### src/rtl/alu_seq_param.sv
// Sequential register-file ALU: accepts one R/I-type instruction in IDLE and reads its
// operands in READ. It executes and writes back in EXEC, then presents the result in DONE.
//   state | meaning
//   IDLE  | ready for a new instruction
//   READ  | fetch op1/op2 from the register file
//   EXEC  | compute, register outputs, write rd
//   DONE  | result valid, wait for consumer
module alu_seq_param #(
  parameter int WIDTH = 16,
  parameter int AW = 4,
  localparam int INST_W = 5 + 2*AW + WIDTH
) (
  input  logic              CLK,
  input  logic              RST_n,
  input  logic [INST_W-1:0] INST,
  input  logic              IN_VALID,
  output logic              IN_READY,
  output logic [WIDTH-1:0]  D_out,
  output logic              Over_Flow,
  output logic              ILLEGAL,
  output logic              OUT_VALID,
  input  logic              OUT_READY
);

  localparam int NREGS = 1 << AW;
  localparam int SW = $clog2(WIDTH);

  typedef enum logic [1:0] {IDLE, READ, EXEC, DONE} state_t;

  state_t state, state_nxt;

  logic [INST_W-1:0] inst_q;
  logic [WIDTH-1:0]  regs [NREGS];
  logic [WIDTH-1:0]  op1_q, op2_q;

  logic [4:0]       op_code;
  logic [3:0]       funct;
  logic             itype;
  logic [AW-1:0]    rd, rs, rt;
  logic [WIDTH-1:0] imm;

  logic [WIDTH-1:0] res;
  logic             ovf, ill;

  assign op_code = inst_q[INST_W-1 -: 5];
  assign funct   = op_code[4:1];
  assign itype   = op_code[0];
  assign rd      = inst_q[INST_W-6 -: AW];
  assign rs      = inst_q[INST_W-6-AW -: AW];
  assign imm     = inst_q[WIDTH-1:0];
  assign rt      = imm[WIDTH-1 -: AW];

  always_ff @(posedge CLK or negedge RST_n) begin
    if (!RST_n) state <= IDLE;
    else        state <= state_nxt;
  end

  always_comb begin
    state_nxt = state;
    case (state)
      IDLE: if (IN_VALID) state_nxt = READ;
      READ: state_nxt = EXEC;
      EXEC: state_nxt = DONE;
      DONE: if (OUT_READY) state_nxt = IDLE;
      default: state_nxt = IDLE;
    endcase
  end

  assign IN_READY  = (state == IDLE);
  assign OUT_VALID = (state == DONE);

  always_ff @(posedge CLK or negedge RST_n) begin
    if (!RST_n) begin
      inst_q <= '0;
      op1_q  <= '0;
      op2_q  <= '0;
    end else begin
      if (state == IDLE && IN_VALID) inst_q <= INST;
      if (state == READ) begin
        // R0 is never written, so it reads as zero without a special case
        op1_q <= regs[rs];
        op2_q <= itype ? imm : regs[rt];
      end
    end
  end

  always_comb begin
    res = '0;
    ovf = 1'b0;
    ill = 1'b0;
    case (funct)
      4'b0000: res = op1_q & op2_q;
      4'b0001: res = op1_q | op2_q;
      4'b0010: begin
        res = op1_q + op2_q;
        ovf = (op1_q[WIDTH-1] == op2_q[WIDTH-1]) && (res[WIDTH-1] != op1_q[WIDTH-1]);
      end
      4'b0011: res = op1_q ^ op2_q;
      4'b0100: res = op1_q << op2_q[SW-1:0];
      4'b0101: res = op1_q >> op2_q[SW-1:0];
      4'b0110: begin
        res = op1_q - op2_q;
        ovf = (op1_q[WIDTH-1] != op2_q[WIDTH-1]) && (res[WIDTH-1] != op1_q[WIDTH-1]);
      end
      4'b0111: res = {{(WIDTH-1){1'b0}}, ($signed(op1_q) < $signed(op2_q))};
      4'b1100: res = ~(op1_q | op2_q);
      default: ill = 1'b1;
    endcase
  end

  always_ff @(posedge CLK or negedge RST_n) begin
    if (!RST_n) begin
      D_out     <= '0;
      Over_Flow <= 1'b0;
      ILLEGAL   <= 1'b0;
    end else if (state == EXEC) begin
      D_out     <= res;
      Over_Flow <= ovf;
      ILLEGAL   <= ill;
    end
  end

  always_ff @(posedge CLK or negedge RST_n) begin
    if (!RST_n) begin
      for (int i = 0; i < NREGS; i++) regs[i] <= '0;
    end else if (state == EXEC && !ill && rd != '0) begin
      regs[rd] <= res;
    end
  end

endmodule

### config.mk
export PLATFORM = ihp-sg13g2
export DESIGN_NAME = alu_seq_param
export DESIGN_NICKNAME = d
export VERILOG_FILES = /design/src/rtl/alu_seq_param.sv
export SDC_FILE = /design/constraint.sdc
export NUM_CORES = 1
export LEC_CHECK = 0
export ABC_CLOCK_PERIOD_IN_PS = 3400
export BUFFER_PORTS_ARGS = -buffer_cell sg13g2_buf_2
export CORE_MARGIN = 20
export CORE_UTILIZATION = 50
export DETAILED_ROUTE_END_ITERATION = 10
export PLACE_DENSITY = 0.68
export SETUP_SLACK_MARGIN = 0.05
export SLEW_MARGIN = 20
export SYNTH_ARGS = -nofsm -noshare
export SYNTH_HDL_FRONTEND = slang
export SYNTH_SLANG_ARGS = --single-unit
### constraint.sdc
create_clock -name CLK -period 3.4 [get_ports CLK]
set_input_delay 0.51 -clock CLK [delete_from_list [all_inputs] [get_ports CLK]]
set_output_delay 0.51 -clock CLK [all_outputs]
set_load 0.02 [all_outputs]
==> impl_metrics.csv <==
group,metric,value,unit
setup_path,startpoint_type,"flop",
finish,instances_no_fill,1922,
timing,maxSlewHeadroom,61.8,%
setup_path,cp_max_fo,8,
timing,setup_tns,0,ps
synthesis,synthesis.nets,1811,
grt,track_usage,10.6,%
clock_network,holdBufCountCts,0,
timing,max_freq,0.320,GHz
clock_network,postCtsSetupRepairBufs,0,
detailed_routing,routed_wl,77500,µm
synthesis,synth_area,0.0355,mm²
finish,seqCellArea,0.0157,mm²
clock_network,root_buffer,"buf_8",
clock_network,cts_sinks,321,
die,die_w,306,µm
die,coreArea,0.0694,mm²
detailed_routing,drtIter0Drc,1044,
detailed_routing,vias,14800,
synthesis,syn_area_per_cell,20.0,µm²
detailed_routing,routedWlPerCell,40.3,µm
grt,grt_pass1_vias,15100,
synthesis,ys.flop_type,"dfrbpq_1",
flow_run,cap_viol_max_count,0,
synthesis,yosys-top-cells-area,"dfrbpq_1, mux2_1, mux4_1, buf_1, o21ai_1",
power,intPower,13100,µW
placement,dp_cells,1863,
timing,drv_fanout,0,
clock_network,h-tree-depth,3,
finish,multi_input_area,0.0176,mm²
detailed_routing,antenna_left,0,
detailed_routing,dr.pass1.iters,5,
power,peakVddDrop,7.74,mV
die,taps,0,
clock_network,cts_tree,"built",
finish,fin_nets,1948,
setup_path,cp_slowest_cell,"a221oi_1",
synthesis,yosysTopAreaCell,"dfrbpq_1",
synthesis,synth-seq-cells,321,
finish,fillers,3546,
power,pwr-share-seq,40.3,%
die,num_io_pins,53,
timing,tightest_slew,958,ps
die,dieArea,0.0939,mm²
timing,fin_skew,11.3,ps
setup_path,worstPathArrival,3330,ps
die,die_h,306,µm
setup_path,worstPathRequired,3600,ps
grt,grt_first_pass_wirelength,116000,µm
clock_network,cts-buffers-inserted,50,
setup_path,path_class,"flop to flop",
finish,final_common_cell,"mux2_1",
detailed_routing,routed_via_density,7.71,
die,rows,69,
grt,gr-total-overflow,0,
setup_path,crit_family,"compound AO/OA/AOI/OAI gates",
timing,hold_slack,285,ps
synthesis,synth_cell_type_count,36,
worst_hold_path,worstHoldPathType,"flop to flop",
synthesis,synthDominantCellAreaShare,44.3,%
grt,grt_antenna_before_repair,0,
placement,gp_congestion,0.497,
synthesis,synthCells,1778,
power,static-leakage-power,2.19,µW
run_status,outcome,"completed",
placement,hpwlAfterDp,59200,µm
power,pwr_density_cell,491,mW/mm²
power,combPwrFrac,41.6,%
synthesis,synth_warnings,1,
timing,fin_crit_sh,91.8,%
setup_path,critPathMaxStageDelay,490,ps
power,p_sw_share,30.8,%
setup_path,crit_chain,"buf_1, a221oi_1, a21oi_1, nand3_1, and4_1, nor4_2, nor4_2, or3_1, a221oi_1, mux2_1, o21ai_1, buf_1, mux2_1",
timing,slew_viol_final,0,
setup_path,cp-end-kind,"flop",
grt,grt_max_degree,9,
power,p_sw,5810,µW
clock_network,cts_resized,0,
timing,grt_setup_unrepaired,"no",
timing,finalSetupViolCount,0,
finish,final_cell_mix,"mux2_1, dfrbpq_1, buf_1, o21ai_1, mux4_1",
power,clkPwrFrac,18.1,%
timing,post-route-min-period,3120,ps
die,start_util,51.2,%
clock_network,clk_pin_slew,30,ps
placement,io_buffers,52,
clock_network,clockBufferDepth,3,
timing,hold_violations,0,
clock_network,clock_latency,330,ps
finish,antenna_cells,0,
finish,synthToLayoutAreaGrowth,8.23,%
finish,drive_gt1_share,6.56,%
detailed_routing,route.detailed.drc,0,
synthesis,ys_seq_area_share,44.3,%
setup_path,critPathBufInv,2,
-- layout make-up --
class | instances | area share, %
clock inverter | 1 | 0.0142
sequential | 321 | 40.9
multi-input combinational | 1180 | 45.9
clock buffer | 58 | 6.34
inverter | 56 | 0.803
timing repair buffer | 306 | 6.06
-- power by group through the flow --
stage | clock network, µW | registers [µW] | logic (µW)
6_report | 3420 | 7600 | 7860
5_1_grt | 3550 | 7710 | 8380
4_1_cts | 3430 | 7590 | 7790
3_5_place_dp | 0 | 7630 | 7750
3_3_place_gp | 0 | 7580 | 7690
2_1_floorplan | 0 | 7290 | 6260
-- synthesized netlist by cell type, types with 2 or more instances --
master and instances:
dfrbpq_1 321, nand2_1 98, or4_1 6, buf_8 7, a221oi_1 30, nand4_1 2
buf_1 190, nor2_1 121, nor3_1 22, and2_1 17, nor4_1 8, nand2b_1 35
nor4_2 3, or2_1 9, nand3_1 22, a21oi_1 74, inv_2 2, buf_4 9
buf_2 14, and3_1 2, xor2_1 18, mux4_1 126, and4_1 4, or3_1 5
a22oi_1 50, inv_1 54, a21o_1 15, o21ai_1 129, xnor2_1 11, nor2b_1 35
mux2_1 334
-- tightest hold or removal path: cells and delay by family, from the launching register on --
kind / cells / cell delay [ps]
flops: 1 / 170
simple gates: 1 / 40
compound gates: 1 / 40
-- worst paths after layout --
kind	depth (start not counted)	end	from	slack, ps
worst min register to register	2	op2_q[10]$_DFFE_PN0P_	op2_q[10]$_DFFE_PN0P_	290
max in group asynchronous	5	inst_q[11]$_DFFE_PN0P_	RST_n	1900
min in group asynchronous	1	regs[210]$_DFFE_PN0P_	RST_n	490
worst min-delay path	2	op2_q[10]$_DFFE_PN0P_	op2_q[10]$_DFFE_PN0P_	290
worst max register to register	13	regs[223]$_DFFE_PN0P_	op2_q[2]$_DFFE_PN0P_	280
worst max-delay path	13	regs[223]$_DFFE_PN0P_	op2_q[2]$_DFFE_PN0P_	280
-- cells by family (layout without fill, tap and decap cells) --
kind of cell | after synthesis | count (layout) | share of synthesized area, %
buffers and inverters | 277 | 421 | 6.07
muxes | 460 | 460 | 30.6
xor gates and xnor gates | 29 | 29 | 1.19
DFF | 321 | 321 | 44.3
AOI/OAI and AO/OA | 298 | 298 | 8.48
and+or+nand+nor | 393 | 393 | 9.36
-- routing by layer --
metal | up-vias | global-route usage, % | part of all wire, % | routed length, µm
Metal1 | 7082 | - | - | -
Metal2 | 7209 | 26.5 | 51 | 39200
Metal3 | 517 | 16.7 | 44 | 34400
Metal4 | 12 | 0.292 | 4.8 | 3740
Metal5 | - | 0.0584 | 0.22 | 174
-- through the flow --
| stage | util [%] | area, µm² | setup slack (ps) | power, µW |
|---|---|---|---|---|
| 2_1_floorplan | - | 35500 | 1130 | 13600 |
| 5_1_grt | 55.4 | 38400 | 55.9 | 19600 |
| 3_5_place_dp | 51.9 | 36000 | 305 | 15400 |
| 6_report | 55.4 | 38400 | 277 | 18900 |
| 4_1_cts | 55.4 | 38400 | 277 | 18800 |
| 3_3_place_gp | 51.9 | 36000 | 359 | 15300 |
-- flip-flops by register name (all words and copies together) (netlist names) --
| register | flops |
|---|---|
| ILLEGAL | 1 |
| inst_q | 29 |
| regs | 240 |
| state | 2 |
| D_out | 16 |
| Over_Flow | 1 |
| op1_q | 16 |
| op2_q | 16 |
No activity file was read; power rests on OpenSTA's default activity.
